## src/rtl/bist_pkg.sv

```systemverilog
// Shared types and helpers for the LFSR/MISR built-in self-test engine.
// The top-level abort input is enabled by defining BIST_ABORT_EN.
package bist_pkg;

    localparam int unsigned WIDTH_MIN = 2;
    localparam int unsigned WIDTH_MAX = 32;

    localparam logic [3:0]  TAPS_W4  = 4'hC;
    localparam logic [7:0]  TAPS_W8  = 8'hB8;
    localparam logic [15:0] TAPS_W16 = 16'hB400;

    typedef enum logic [1:0] {
        IDLE = 2'd0,
        RUN  = 2'd1,
        DONE = 2'd2
    } bist_state_e;

    // Default feedback mask for a given width; other widths fall back to the 8-bit mask.
    function automatic logic [WIDTH_MAX-1:0] default_taps(input int unsigned w);
        logic [WIDTH_MAX-1:0] t;
        case (w)
            4:       t = WIDTH_MAX'(TAPS_W4);
            16:      t = WIDTH_MAX'(TAPS_W16);
            default: t = WIDTH_MAX'(TAPS_W8);
        endcase
        return t;
    endfunction

    function automatic logic parity_fb(input logic [WIDTH_MAX-1:0] state,
                                       input logic [WIDTH_MAX-1:0] taps);
        return ^(state & taps);
    endfunction

endpackage

```

## src/rtl/lfsr_step.sv

```systemverilog
// One shift step of a Fibonacci LFSR with optional parallel input (MISR when din != 0).
module lfsr_step
    import bist_pkg::*;
#(
    parameter int unsigned      WIDTH = 8,
    parameter logic [WIDTH-1:0] TAPS  = WIDTH'(default_taps(WIDTH))
) (
    input  logic [WIDTH-1:0] state,
    input  logic [WIDTH-1:0] din,
    output logic [WIDTH-1:0] next
);

    logic fb;

    assign fb   = parity_fb(WIDTH_MAX'(state), WIDTH_MAX'(TAPS));
    assign next = {state[WIDTH-2:0], fb} ^ din;

endmodule

```

## src/rtl/bist_lfsr_misr.sv

```systemverilog
// BIST engine: LFSR pattern generator, MISR response compactor and run-control FSM.
// Define BIST_ABORT_EN to add the abort input.
module bist_lfsr_misr
    import bist_pkg::*;
#(
    parameter int unsigned      WIDTH         = 8,
    parameter logic [WIDTH-1:0] TAPS          = WIDTH'(default_taps(WIDTH)),
    parameter logic [WIDTH-1:0] SEED          = WIDTH'(1),
    parameter int unsigned      PATTERN_COUNT = 16,
    parameter logic [WIDTH-1:0] GOLDEN_SIG    = '0
) (
    input  logic             clk,
    input  logic             rst_n,
    input  logic             start,
`ifdef BIST_ABORT_EN
    input  logic             abort,
`endif
    output logic [WIDTH-1:0] pattern_out,
    input  logic [WIDTH-1:0] resp_in,
    output logic             busy,
    output logic             done,
    output logic [WIDTH-1:0] signature,
    output logic             pass
);

    localparam int unsigned CNT_W = $clog2(64'(PATTERN_COUNT) + 64'd1);

    if (WIDTH < WIDTH_MIN || WIDTH > WIDTH_MAX) begin : g_bad_width
        $error("bist_lfsr_misr: WIDTH out of range 2..32");
    end
    if (SEED == '0) begin : g_bad_seed
        $error("bist_lfsr_misr: SEED must be non-zero");
    end
    if (PATTERN_COUNT == 0 ||
        64'(PATTERN_COUNT) > ((64'd1 << WIDTH) - 64'd1)) begin : g_bad_count
        $error("bist_lfsr_misr: PATTERN_COUNT out of range 1..2**WIDTH-1");
    end

    bist_state_e      state_q, state_d;
    logic [WIDTH-1:0] lfsr_q, lfsr_d;
    logic [WIDTH-1:0] misr_q, misr_d;
    logic [CNT_W-1:0] count_q, count_d;
    logic [WIDTH-1:0] lfsr_nx, misr_nx;
    logic             abort_w;

`ifdef BIST_ABORT_EN
    assign abort_w = abort;
`else
    assign abort_w = 1'b0;
`endif

    lfsr_step #(.WIDTH(WIDTH), .TAPS(TAPS)) u_lfsr (
        .state (lfsr_q),
        .din   ('0),
        .next  (lfsr_nx)
    );

    lfsr_step #(.WIDTH(WIDTH), .TAPS(TAPS)) u_misr (
        .state (misr_q),
        .din   (resp_in),
        .next  (misr_nx)
    );

    always_ff @(posedge clk or negedge rst_n) begin
        if (!rst_n) begin
            state_q <= IDLE;
            lfsr_q  <= SEED;
            misr_q  <= '0;
            count_q <= '0;
        end else begin
            state_q <= state_d;
            lfsr_q  <= lfsr_d;
            misr_q  <= misr_d;
            count_q <= count_d;
        end
    end

    // Run control: each RUN cycle absorbs the response to the pattern currently driven.
    always_comb begin
        state_d = state_q;
        lfsr_d  = lfsr_q;
        misr_d  = misr_q;
        count_d = count_q;
        unique case (state_q)
            IDLE, DONE: begin
                if (start) begin
                    state_d = RUN;
                    lfsr_d  = SEED;
                    misr_d  = '0;
                    count_d = '0;
                end
            end
            RUN: begin
                if (abort_w) begin
                    state_d = IDLE;
                    misr_d  = '0;
                    count_d = '0;
                end else begin
                    lfsr_d  = lfsr_nx;
                    misr_d  = misr_nx;
                    count_d = count_q + CNT_W'(1);
                    if (count_q == CNT_W'(PATTERN_COUNT - 1)) begin
                        state_d = DONE;
                    end
                end
            end
            default: state_d = IDLE;
        endcase
    end

    assign busy        = (state_q == RUN);
    assign done        = (state_q == DONE);
    assign pattern_out = busy ? lfsr_q : '0;
    assign signature   = misr_q;
    assign pass        = done && (misr_q == GOLDEN_SIG);

endmodule

```

## config.mk

```make
export PLATFORM = ihp-sg13g2
export DESIGN_NAME = bist_lfsr_misr
export DESIGN_NICKNAME = d
export VERILOG_FILES = /design/src/rtl/bist_pkg.sv /design/src/rtl/lfsr_step.sv /design/src/rtl/bist_lfsr_misr.sv
export SDC_FILE = /design/constraint.sdc
export NUM_CORES = 1
export LEC_CHECK = 0
export ABC_AREA = 1
export BUFFER_PORTS_ARGS = -buffer_cell sg13g2_buf_2
export CAP_MARGIN = 40
export CORE_ASPECT_RATIO = 0.6
export CORE_MARGIN = 24
export CORE_UTILIZATION = 30
export DETAILED_ROUTE_END_ITERATION = 8
export MAX_ROUTING_LAYER = Metal4
export REMOVE_ABC_BUFFERS = 1
export SLEW_MARGIN = 0
export SYNTH_ARGS = -nofsm -noshare
export SYNTH_HDL_FRONTEND = slang
export SYNTH_SLANG_ARGS = --single-unit
```

## constraint.sdc

```tcl
create_clock -name clk -period 1 [get_ports clk]
set_input_delay 0.1 -clock clk [delete_from_list [all_inputs] [get_ports clk]]
set_output_delay 0.1 -clock clk [all_outputs]
set_load 0.02 [all_outputs]
```

# After elaboration in Yosys (flattened, before gate mapping)
# Cells that the tools add are included.
# classes
n_reduce_logical	9
n_addsub	1
n_eq_ne	5
muxes	10
bitwise_logic	1
# op_table
cell	n
32-bit XOR reduction	2
8-bit one-hot mux with 2 select lines	2
8-bit two-way mux	3
5-bit one-hot mux with 2 select lines	1
8-bit logical NOT	1
8-bit bitwise XOR	1
5-bit by 1-bit adder with 5-bit output, second input constant	1
5-bit by 4-bit equality test with 1-bit output, second input constant	1
5-bit two-way mux	1
2-bit two-way mux	2
2-bit one-hot mux with 2 select lines	1
2-bit AND reduction	2
2-bit by 1-bit equality test with 1-bit output, second input constant	1
2-bit equality test, second input constant	1
2-bit logical NOT	1
2-bit by 1-bit inequality test with 1-bit output, second input constant	1
2-bit inequality test, second input constant	1
2-bit nonzero test	1
2-bit OR reduction	1
1-bit logical AND	1
# word_totals
output_inout_bits	19
reg_bits	23
word_cells	30

# Longest topological paths before layout
# Gate-level depths: netlist (run 1).
# depth
depth_word	4
mapped_depth	8
mapped_depth_nobuf	8

# By module
# From an unflattened synthesis (run 1), not the netlist that was laid out.
# hier_totals
cells_unflattened	153
area_unflattened_um2	2289.8
# modules_own_cells
module	instances	area_per_inst_um2	seq_area_each_um2	cells_per_inst
bist_lfsr_misr	1	1879.7	1126.7	117
lfsr_step	2	205.0	0.0	18

# Least setup slack after synthesis (run 1)
# OpenSTA, ideal clock, no wires.
# synth_path
path_kind	reg-to-output
start	register misr_q[4], in the netlist signature[4]
end	output pass
slack_ns	0.215
arrival_ns	0.685
path_stages_with_launch	4
path_buffers	0
cell_sequence	dfrbpq_1 > inv_1 > nand2_1 > nor4_1
# synth_via
elab_chain_len	2
# synth_rtl
item	line	source
start, declared	bist_lfsr_misr.sv:41	logic [WIDTH-1:0] misr_q, misr_d;
start signal, assigned	bist_lfsr_misr.sv:73	misr_q <= misr_d;
8-bit logical NOT	bist_lfsr_misr.sv:115	assign pass = done && (misr_q == GOLDEN_SIG);
1-bit logical AND	bist_lfsr_misr.sv:115	
end, declared	bist_lfsr_misr.sv:23	output logic pass
# Every way passes these cells.

# Final worst setup path (run 1)
# layout_path
start	register state_q[0]
end	output pattern_out[0]
# layout_via
elab_chain_len	2
# layout_rtl
item	line	source
start, declared	bist_lfsr_misr.sv:39	bist_state_e state_q, state_d;
start signal, assigned	bist_lfsr_misr.sv:71	state_q <= state_d;
2-bit by 1-bit equality test with 1-bit output	bist_lfsr_misr.sv:111	assign busy = (state_q == RUN);
8-bit two-way mux	bist_lfsr_misr.sv:113	assign pattern_out = busy ? lfsr_q : '0;
end, declared	bist_lfsr_misr.sv:18	output logic [WIDTH-1:0] pattern_out,
# Every way passes these cells.

==> metrics.txt, run 1 <==
die height ~110 um; Detailed Routing Iterations Pass 1 4; detailed-placement wirelength estimate 3.22 mm; cts bufs inserted 5; mapped cell area 2100 sq um; ys flop type dfrbpq_1; Syn Inst Count 128; Max-Cap Viols 0; crit path launch type flip-flop; PwrDens 1630 nW/um^2; Residual DRC 0; Buffers on Ports 29; fin crit period about 0.93 ns; CTS root buf buf_4; arrival time worst endpoint a little over 0.8 ns; DIE WIDTH 156 um; clk_skew 0.00177 ns; Max Slew Vio Count 0; I/O pin total 30; first-pass GRT wire length approximately 6.2 mm; Initial Util approximately 32%; status finished clean; Layout Nets around 180; CTS tree done; # clock sinks 23; ranking of synthesized cells by area dfrbpq_1 54%, a21o_1 7.9%, o21ai_1 7.8%, nand2_1 5.5%, a21oi_1 3.0%; Worst Setup End Kind primary output; initial antenna violation count 0; #FFs+latches synth 23; clock latency on the worst-skew pair around 0.19 ns; # hold bufs at CTS 0; Power, Total between 4000 and 5000 uW; CTS Buffer Depth 2; WL final 3.97 mm; Peak VDD IR between 7 and 8 mV; Leak around 0.26 uW; Starting DRT DRC Count between 80 and 90; worst-margin pin slew between 0.2 and 0.25 ns; FP Rows 16; H-tree depth 2; kind of critical path reg2out; commonest cells in the netlist 23 x dfrbpq_1, 18 x o21ai_1, 16 x nand2_1; DIE AREA 17600 sq um; area delta synth->final 18.2%; well tap count 0; CP Max Fanout 8; remaining antenna violation count 0; setup_tns 0 ns; Avg Cell Area, Syn about 16 sq um; Hold WS ~0.072 ns; vias in the first global route ~970; post-synthesis sequential area ratio 53.8%; relative slew slack roughly nine tenths; DR vias/cell around 5.6; layout cell share with drive strength beyond 1 a little under a third; Ant. Diodes 0; max-fanout violation count 0; Clock transition at path regs ~0.04 ns; fmax approximately 1100 MHz; most common cell in the netlist dfrbpq_1; Distinct cells, synth 20; worst hold path class in2reg; largest net degree at the start of global routing 9; endpoints failing setup 0; yosys warns 1; grt total ovfl 0; Fin. Hold Viols 0; DR vias between 900 and 1k; core area 6500 sq um; Tot GR Track Use under 10%; share of the synthesized area in the top cell type around 54%; post-DR wirelength/cell 24.3 um; Worst EP required approximately 0.9 ns; routability congestion estimate roughly 0.65; Core Util, Final 38.1%; top cell type by total area after synthesis dfrbpq_1; crit share post-route between 90% and 100%
layout by cell type (no fill, tap or decap), drive strengths merged:
cell	instances
a21o	13
nand3	4
o21ai	18
nor2b	7
xnor2	3
nor4	1
xor2	1
dfrbpq	23
a21oi	8
nand2	16
nor2	8
nand2b	2
buf	44
inv	15
through the flow:
stage	instance area (sq um)	std cells	setup WS [ns]
after floorplan	1980	118	-0.0340
after global routing	2480	163	-0.00720
final	2480	163	0.0719
after detailed placement	2310	155	0.121
after CTS	2400	162	0.00136
after global placement	2310	155	0.165
cell type report:
type | instances | area, sq um
Clock inverter | 1 | 5.44
Clock buffer | 5 | 72.6
Inverter | 14 | 88.9
Timing Repair Buffer | 39 | 376
Multi-Input combinational cell | 81 | 800
Fill cell | 428 | 4030
Sequential cell | 23 | 1130
layer usage:
metal / vias to the layer above / wire, um / track usage [%]
Metal5: - / 0 / -
Metal2: 406 / 2200 / 8.69
Metal1: 499 / - / -
Metal3: 9 / 1720 / 4.78
Metal4: 0 / 47 / 0
power by group:
group	switching (uW)	internal, uW
logic	866	710
registers	207	1870
clock network	193	187
total	1270	2760
worst paths after layout:
path	startpoint	end	slack, ns	cells after the start
setup / recovery	state_q[0]$_DFFE_PN0P_	pattern_out[0]	0.07	6
hold / removal	start	state_q[1]$_DFFE_PN0P_	0.07	2
setup reg to reg	state_q[0]$_DFFE_PN0P_	lfsr_q[1]$_DFFE_PN0P_	0.08	6
hold reg to reg	count_q[3]$_DFFE_PN0P_	count_q[3]$_DFFE_PN0P_	0.30	2
max in group asynchronous	rst_n	signature[7]$_DFFE_PN0P_	0.54	2
min in group asynchronous	rst_n	lfsr_q[5]$_DFFE_PN0P_	0.16	1
critical path, stage by stage, from the launching register on:
cell and delay (ns):
dfrbpq_2 0.20, inv_4 0.03, nor2_2 0.09, inv_4 0.06
buf_4 0.09, nor2_2 0.07, buf_8 0.09
sequential cells by signal (all words and copies together) (netlist names):
signal,flops
lfsr_q,8
count_q,5
state_q,2
signature,8
cell families (layout without fill, tap and decap cells):
kind of cell    count (synthesis)  in the layout  share of synthesized area (%)
flops                          23             23                           53.8
compound gates                 39             39                           19.4
xor+xnor                        4              4                           2.77
simple gates                   38             38                           14.6
buf+inv                        24             59                           9.44
timing repair:
action	CTS	global route
setup buffers	1	1
pin swaps	1	1
setup endpoints to repair	3	5
resized for setup	3	13
(Power assumes the default switching activity.)
==> run 2: changes to the inputs <==
--- a/config.mk
+++ b/config.mk
@@ -8,11 +8,11 @@
 export ABC_AREA = 1
 export BUFFER_PORTS_ARGS = -buffer_cell sg13g2_buf_2
 export CAP_MARGIN = 40
-export CORE_ASPECT_RATIO = 0.6
 export CORE_MARGIN = 24
-export CORE_UTILIZATION = 30
+export CORE_UTILIZATION = 42
 export DETAILED_ROUTE_END_ITERATION = 8
 export MAX_ROUTING_LAYER = Metal4
+export PLACE_DENSITY = 0.66
 export REMOVE_ABC_BUFFERS = 1
 export SLEW_MARGIN = 0
 export SYNTH_ARGS = -nofsm -noshare
==> run 2 against run 1 <==
Net effect:
- via count increased by 9.4%
- highest routed layer unchanged
- largest cell class unchanged
- clock skew rose by 0.0031 ns
- flip-flop and latch count unchanged
==> metrics.txt, run 2 (same netlist as run 1, synthesis figures left out) <==
status finished clean; Tot GR Track Use 5.79% (+1.3 points); core area 4800 sq um (-26%); Starting DRT DRC Count 37 (-55%); initial antenna violation count 0 (unchanged); DR WL Metal4 85 um (+81%); Most Used Layer, Global Route Metal2; first-pass GRT wire length 6.41 mm (+3.1%); Metal3 routed WL 1.79 mm (+4.0%); DIE AREA 14100 sq um (-20%); RSZ-0062 raised after global routing yes; # clock sinks 23 (unchanged); Peak VDD IR 15.0 mV (+100%); hold_sp start; hold path depth 2 (unchanged); worst-margin pin slew 0.208 ns (-0.0250 ns); cts bufs inserted 5 (unchanged); Residual DRC 0 (unchanged); Power, Total 4190 uW (+4.0%); Leak 0.152 uW (-42%); H-tree depth 2 (unchanged); I/O pin total 30 (unchanged); Initial Util 43.7% (+11 points); most frequent CP cell buf_1; R2R depth 7 (+1); Layout Nets 190 (+8.6%); Metal3 Use GR 6.92% (+2.1 points); CP Max Fanout 3 (-5); remaining antenna violation count 0 (unchanged); fmax 1060 MHz (-1.9%); Crit path buffers/inverters 7 (+3); CTS root buf buf_4; crit-path cells buf_1 -> buf_1 -> buf_1 -> buf_1 -> buf_1 -> buf_2 -> buf_8; Reg-to-Reg End signature[6]$_DFFE_PN0P_; routability congestion estimate 0.652 (+0.42%); final setup margin 0.0539 ns (-0.0180 ns); die height 119 um (+5.2%); worst hold endpoint state_q[1]$_DFFE_PN0P_; FP Rows 18 (+2); detailed-placement wirelength estimate 3.22 mm (about the same); CTS Buffer Depth 2 (unchanged); Metal2 Wirelength 2.29 mm (+4.3%); Worst Setup End Kind primary output; r2r setup slk 0.10 ns (+0.02 ns); Max Slew Vio Count 0 (unchanged); vias in the first global route 995 (+2.3%); Fin. Hold Viols 0 (unchanged); Max-Cap Viols 0 (unchanged); most frequent cells in the layout 32 x buf_2, 20 x buf_1, 19 x dfrbpq_1, 18 x o21ai_1, 16 x nand2_1; Metal2 GRT Util 10.1% (+1.4 points); Hold WS 0.0841 ns (+0.0118 ns); Crit path max-delay family buffers and inverters; clock latency on the worst-skew pair 0.19 ns (about the same); crit share post-route 94.6% (+1.8 points); Clock transition at path regs 0.04 ns (about the same); largest net degree at the start of global routing 9 (unchanged); clk_skew 0.00485 ns (+0.00308 ns); crit path max-delay cell type dfrbpq_2; Ant. Diodes 0 (unchanged); Worst R2R Start state_q[0]$_DFFE_PN0P_; DIE WIDTH 119 um (-24%); grt total ovfl 0 (unchanged); max-fanout violation count 0 (unchanged); DR vias 1000 (+9.4%); post-DR wirelength/cell 23.4 um (-3.7%); WL final 4.17 mm (+5.1%); Buffers on Ports 29 (unchanged); Metal4 Use GR 0% (unchanged); layout cell share with drive strength beyond 1 32.0% (+0.12 points); kind of critical path reg2out; pre-CTS WS 0.115 ns (-0.00610 ns); CTS tree done; relative slew slack 91.7% (+1.0 points); commonest non-fill, non-tap cell in the layout buf_2; slowest stage delay, CP 0.20 ns (about the same); fin crit period 0.946 ns (+0.0180 ns); crit path launch type flip-flop; well tap count 0 (unchanged); Worst EP required 0.90 ns (about the same); Detailed Routing Iterations Pass 1 4 (unchanged); worst hold path class in2reg; arrival time worst endpoint 0.85 ns (+0.02 ns); endpoints failing setup 0 (unchanged); WP depth 7 (+1); PwrDens 1620 nW/um^2 (-0.58%); area delta synth->final 23.6%; # hold bufs at CTS 0 (unchanged); DR vias/cell 5.62 (+0.19%)
[run 2: area by class of cell]
class,instances,area [sq um]
Clock buffer,5,72.6
Clock inverter,1,5.44
Fill cell,279,2210
Inverter,14,92.5
Multi-Input combinational cell,81,804
Sequential cell,23,1130
Timing Repair Buffer,54,483
[run 2: routing by layer]
layer   part of all wire, %  vias up
Metal3                   43       17
Metal1                    -      534
Metal2                   55      449
Metal4                  2.0        0
Metal5                    0        -
[run 2: per-stage QoR]
stage / area, sq um / util, % / setup TNS (ns) / cells
floorplan: 1980 / - / -0.237 / 118
global placement: 2300 / 47.9 / 0 / 154
detailed placement: 2300 / 47.9 / 0 / 154
CTS: 2420 / 50.5 / 0 / 162
global route: 2590 / 54.0 / -0.0791 / 178
finish: 2590 / 54.0 / 0 / 178
[run 2: power breakdown]
part	internal [uW]	total [uW]	switching, uW
Combinational	796	1730	938
Clock	187	378	191
Sequential	1870	2080	212
[run 2: worst max-delay path by stage]
stage / from / endpoint / slack (ns)
6_report: signature[0]$_DFFE_PN0P_ / signature[0] / 0.05
5_1_grt: signature[6]$_DFFE_PN0P_ / pass / -0.05
4_1_cts: state_q[0]$_DFFE_PN0P_ / pattern_out[5] / 0.01
3_5_place_dp: state_q[0]$_DFFE_PN0P_ / lfsr_q[4]$_DFFE_PN0P_ / 0.11
3_3_place_gp: state_q[0]$_DFFE_PN0P_ / lfsr_q[5]$_DFFE_PN0P_ / 0.16
2_1_floorplan: state_q[0]$_DFFE_PN0P_ / lfsr_q[2]$_DFFE_PN0P_ / -0.03
[run 2: what timing repair did]
action	CTS	global route
pin swaps	1	4
endpoints found under the setup margin	5	17
setup buffers	2	16
gates cloned	0	0
gates resized for setup	6	14
==> run 3: changes to the inputs <==
==> constraint.sdc (replaced) <==
create_clock -name clk -period 1 [get_ports clk]
set_input_delay 0.15 -clock clk [delete_from_list [all_inputs] [get_ports clk]]
set_output_delay 0.15 -clock clk [all_outputs]
set_load 0.02 [all_outputs]
==> run 3 against run 2 <==
Net effect:
- combinational power about the same
- total power increased by 0.35%
- critical endpoint is now pattern_out[4]
- via count decreased by 4.8%
- sequential share of layout area decreased by 0.061 points
- clock skew decreased by 0.00065 ns
- cell area increased by 0.14%
==> metrics.txt, run 3 (same netlist as run 1, synthesis figures left out) <==
DR vias/cell 5.57 (-0.90%); R2R depth 6 (-1); DR vias 952 (-4.8%); r2r setup slk 0.08 ns (-0.02 ns); layout cell share with drive strength beyond 1 32.7% (+0.73 points); Leak 0.153 uW (+0.44%); crit path from state_q[0]$_DFFE_PN0P_; relative slew slack 93.8% (+2.1 points); first-pass GRT wire length 6.30 mm (-1.7%); Crit path buffers/inverters 4 (-3); Power, Total 4210 uW (+0.35%); crit-path cells inv_4 -> nor2_2 -> inv_4 -> buf_8 -> nor2b_2 -> buf_8; Worst Setup End Kind primary output; worst hold path class in2reg; fin crit period 0.979 ns (+0.0326 ns); grt total ovfl 0 (unchanged); initial antenna violation count 0 (unchanged); crit path max-delay cell type dfrbpq_2; Reg-to-Reg End lfsr_q[5]$_DFFE_PN0P_; Core Util, Final 54.0% (+0.075 points); CTS root buf buf_4; Detailed Routing Iterations Pass 1 4 (unchanged); Worst R2R Start state_q[0]$_DFFE_PN0P_; WP depth 6 (-1); slowest stage delay, CP 0.20 ns (about the same); most frequent cells in the layout 27 x buf_2, 19 x dfrbpq_1, 18 x o21ai_1, 15 x nand2_1, 14 x buf_1; Layout Nets 183 (-3.7%); # hold bufs at CTS 0 (unchanged); hold path depth 2 (unchanged); Residual DRC 0 (unchanged); # clock sinks 23 (unchanged); crit share post-route 97.9% (+3.3 points); Max Slew Vio Count 0 (unchanged); placed cell areas 2300 sq um (+0.24%); worst-margin pin slew 0.156 ns (-0.0518 ns); DR WL Metal4 20 um (-76%); Final Cell Area 2590 sq um (+0.14%); RSZ-0062 raised after global routing yes; clk_skew 0.00421 ns (-0.000649 ns); die height 119 um (unchanged); routability congestion estimate 0.658 (+0.89%); Worst Setup EP pattern_out[4]; Clock transition at path regs 0.04 ns (about the same); H-tree depth 2 (unchanged); Buffers on Ports 29 (unchanged); DIE AREA 14100 sq um (unchanged); CTS tree done; arrival time worst endpoint 0.83 ns (-0.02 ns); Fill cells 283 (+1.4%); placed insts 155 (+0.65%); Worst EP required 0.85 ns (-0.05 ns); max-fanout violation count 0 (unchanged); I/O pin total 30 (unchanged); DIE WIDTH 119 um (unchanged); Tot GR Track Use 5.72% (-0.071 points); fmax 1020 MHz (-3.3%); Initial Util 43.7% (unchanged); status finished clean; CTS Buffer Depth 2 (unchanged); CP Max Fanout 7 (+4); endpoints failing setup 0 (unchanged); Fin. Hold Viols 0 (unchanged); well tap count 0 (unchanged); commonest non-fill, non-tap cell in the layout buf_2; detailed-placement wirelength estimate 3.11 mm (-3.3%); Metal3 routed WL 1.89 mm (+5.3%); PwrDens 1620 nW/um^2 (+0.21%); hold_sp start; Starting DRT DRC Count 39 (+5.4%); cts bufs inserted 5 (unchanged); Max-Cap Viols 0 (unchanged); Metal2 Wirelength 2.24 mm (-2.4%); crit path launch type flip-flop; post-DR wirelength/cell 24.2 um (+3.4%); largest net degree at the start of global routing 9 (unchanged); Crit path max-delay family buffers and inverters; non-filler instance count after layout 171 (-3.9%); clock latency on the worst-skew pair 0.19 ns (about the same); WL final 4.14 mm (-0.62%); FP Rows 18 (unchanged); top routing layer in use Metal4; Peak VDD IR 18.6 mV (+24%); kind of critical path reg2out; area delta synth->final 23.8%; remaining antenna violation count 0 (unchanged); vias in the first global route 987 (-0.80%); Ant. Diodes 0 (unchanged); core area 4800 sq um (unchanged)
run 3: how the worst min path moves through the flow:
stage / endpoint / slack (ns)
global placement: count_q[3]$_DFFE_PN0P_ / 0.28
global route: state_q[1]$_DFFE_PN0P_ / 0.13
floorplan: state_q[1]$_DFFE_PN0P_ / 0.23
CTS: state_q[1]$_DFFE_PN0P_ / 0.13
detailed placement: count_q[3]$_DFFE_PN0P_ / 0.28
finish: state_q[1]$_DFFE_PN0P_ / 0.14
run 3: worst register-to-register path, stage by stage, from the launching register on:
cell	delay [ns]
dfrbpq_2	0.19
inv_4	0.03
nor2_2	0.04
buf_1	0.09
a21oi_2	0.14
buf_1	0.18
a21o_1	0.13
run 3: what timing repair did:
| item | 4_1_cts | 5_1_grt |
|---|---|---|
| setup endpoints to repair | 5 | 22 |
| gates resized for setup | 7 | 17 |
| pin swaps | 1 | 1 |
| setup buffers | 1 | 9 |
| endpoints found under the hold margin | 0 | 0 |
run 3: stage by stage:
stage / worst slack (ns) / hold slack, ns / TNS [ns]
after floorplan: -0.0340 / 0.232 / -0.237
after global placement: 0.136 / 0.278 / 0
after detailed placement: 0.103 / 0.281 / 0
after CTS: 0.00279 / 0.131 / 0
after global routing: -0.0711 / 0.126 / -0.170
final: 0.0213 / 0.137 / 0
run 3: metal layers:
metal,GRT usage (%),up-vias
Metal5,-,-
Metal3,6.74,6
Metal1,-,519
Metal4,0,0
Metal2,10.1,427
run 3: area by class of cell:
class,count,area (sq um),share of cell area [%]
Clock buffer,5,72.6,2.80
Clock inverter,1,5.44,0.210
Sequential cell,23,1130,43.7
Inverter,14,92.5,3.57
Timing Repair Buffer,47,479,18.5
Multi-Input combinational cell,81,811,31.3
run 3: power by group:
| group | internal [uW] | total [uW] | switching, uW |
|---|---|---|---|
| Combinational | 824 | 1730 | 910 |
| Clock | 187 | 377 | 190 |
| Sequential | 1870 | 2100 | 229 |
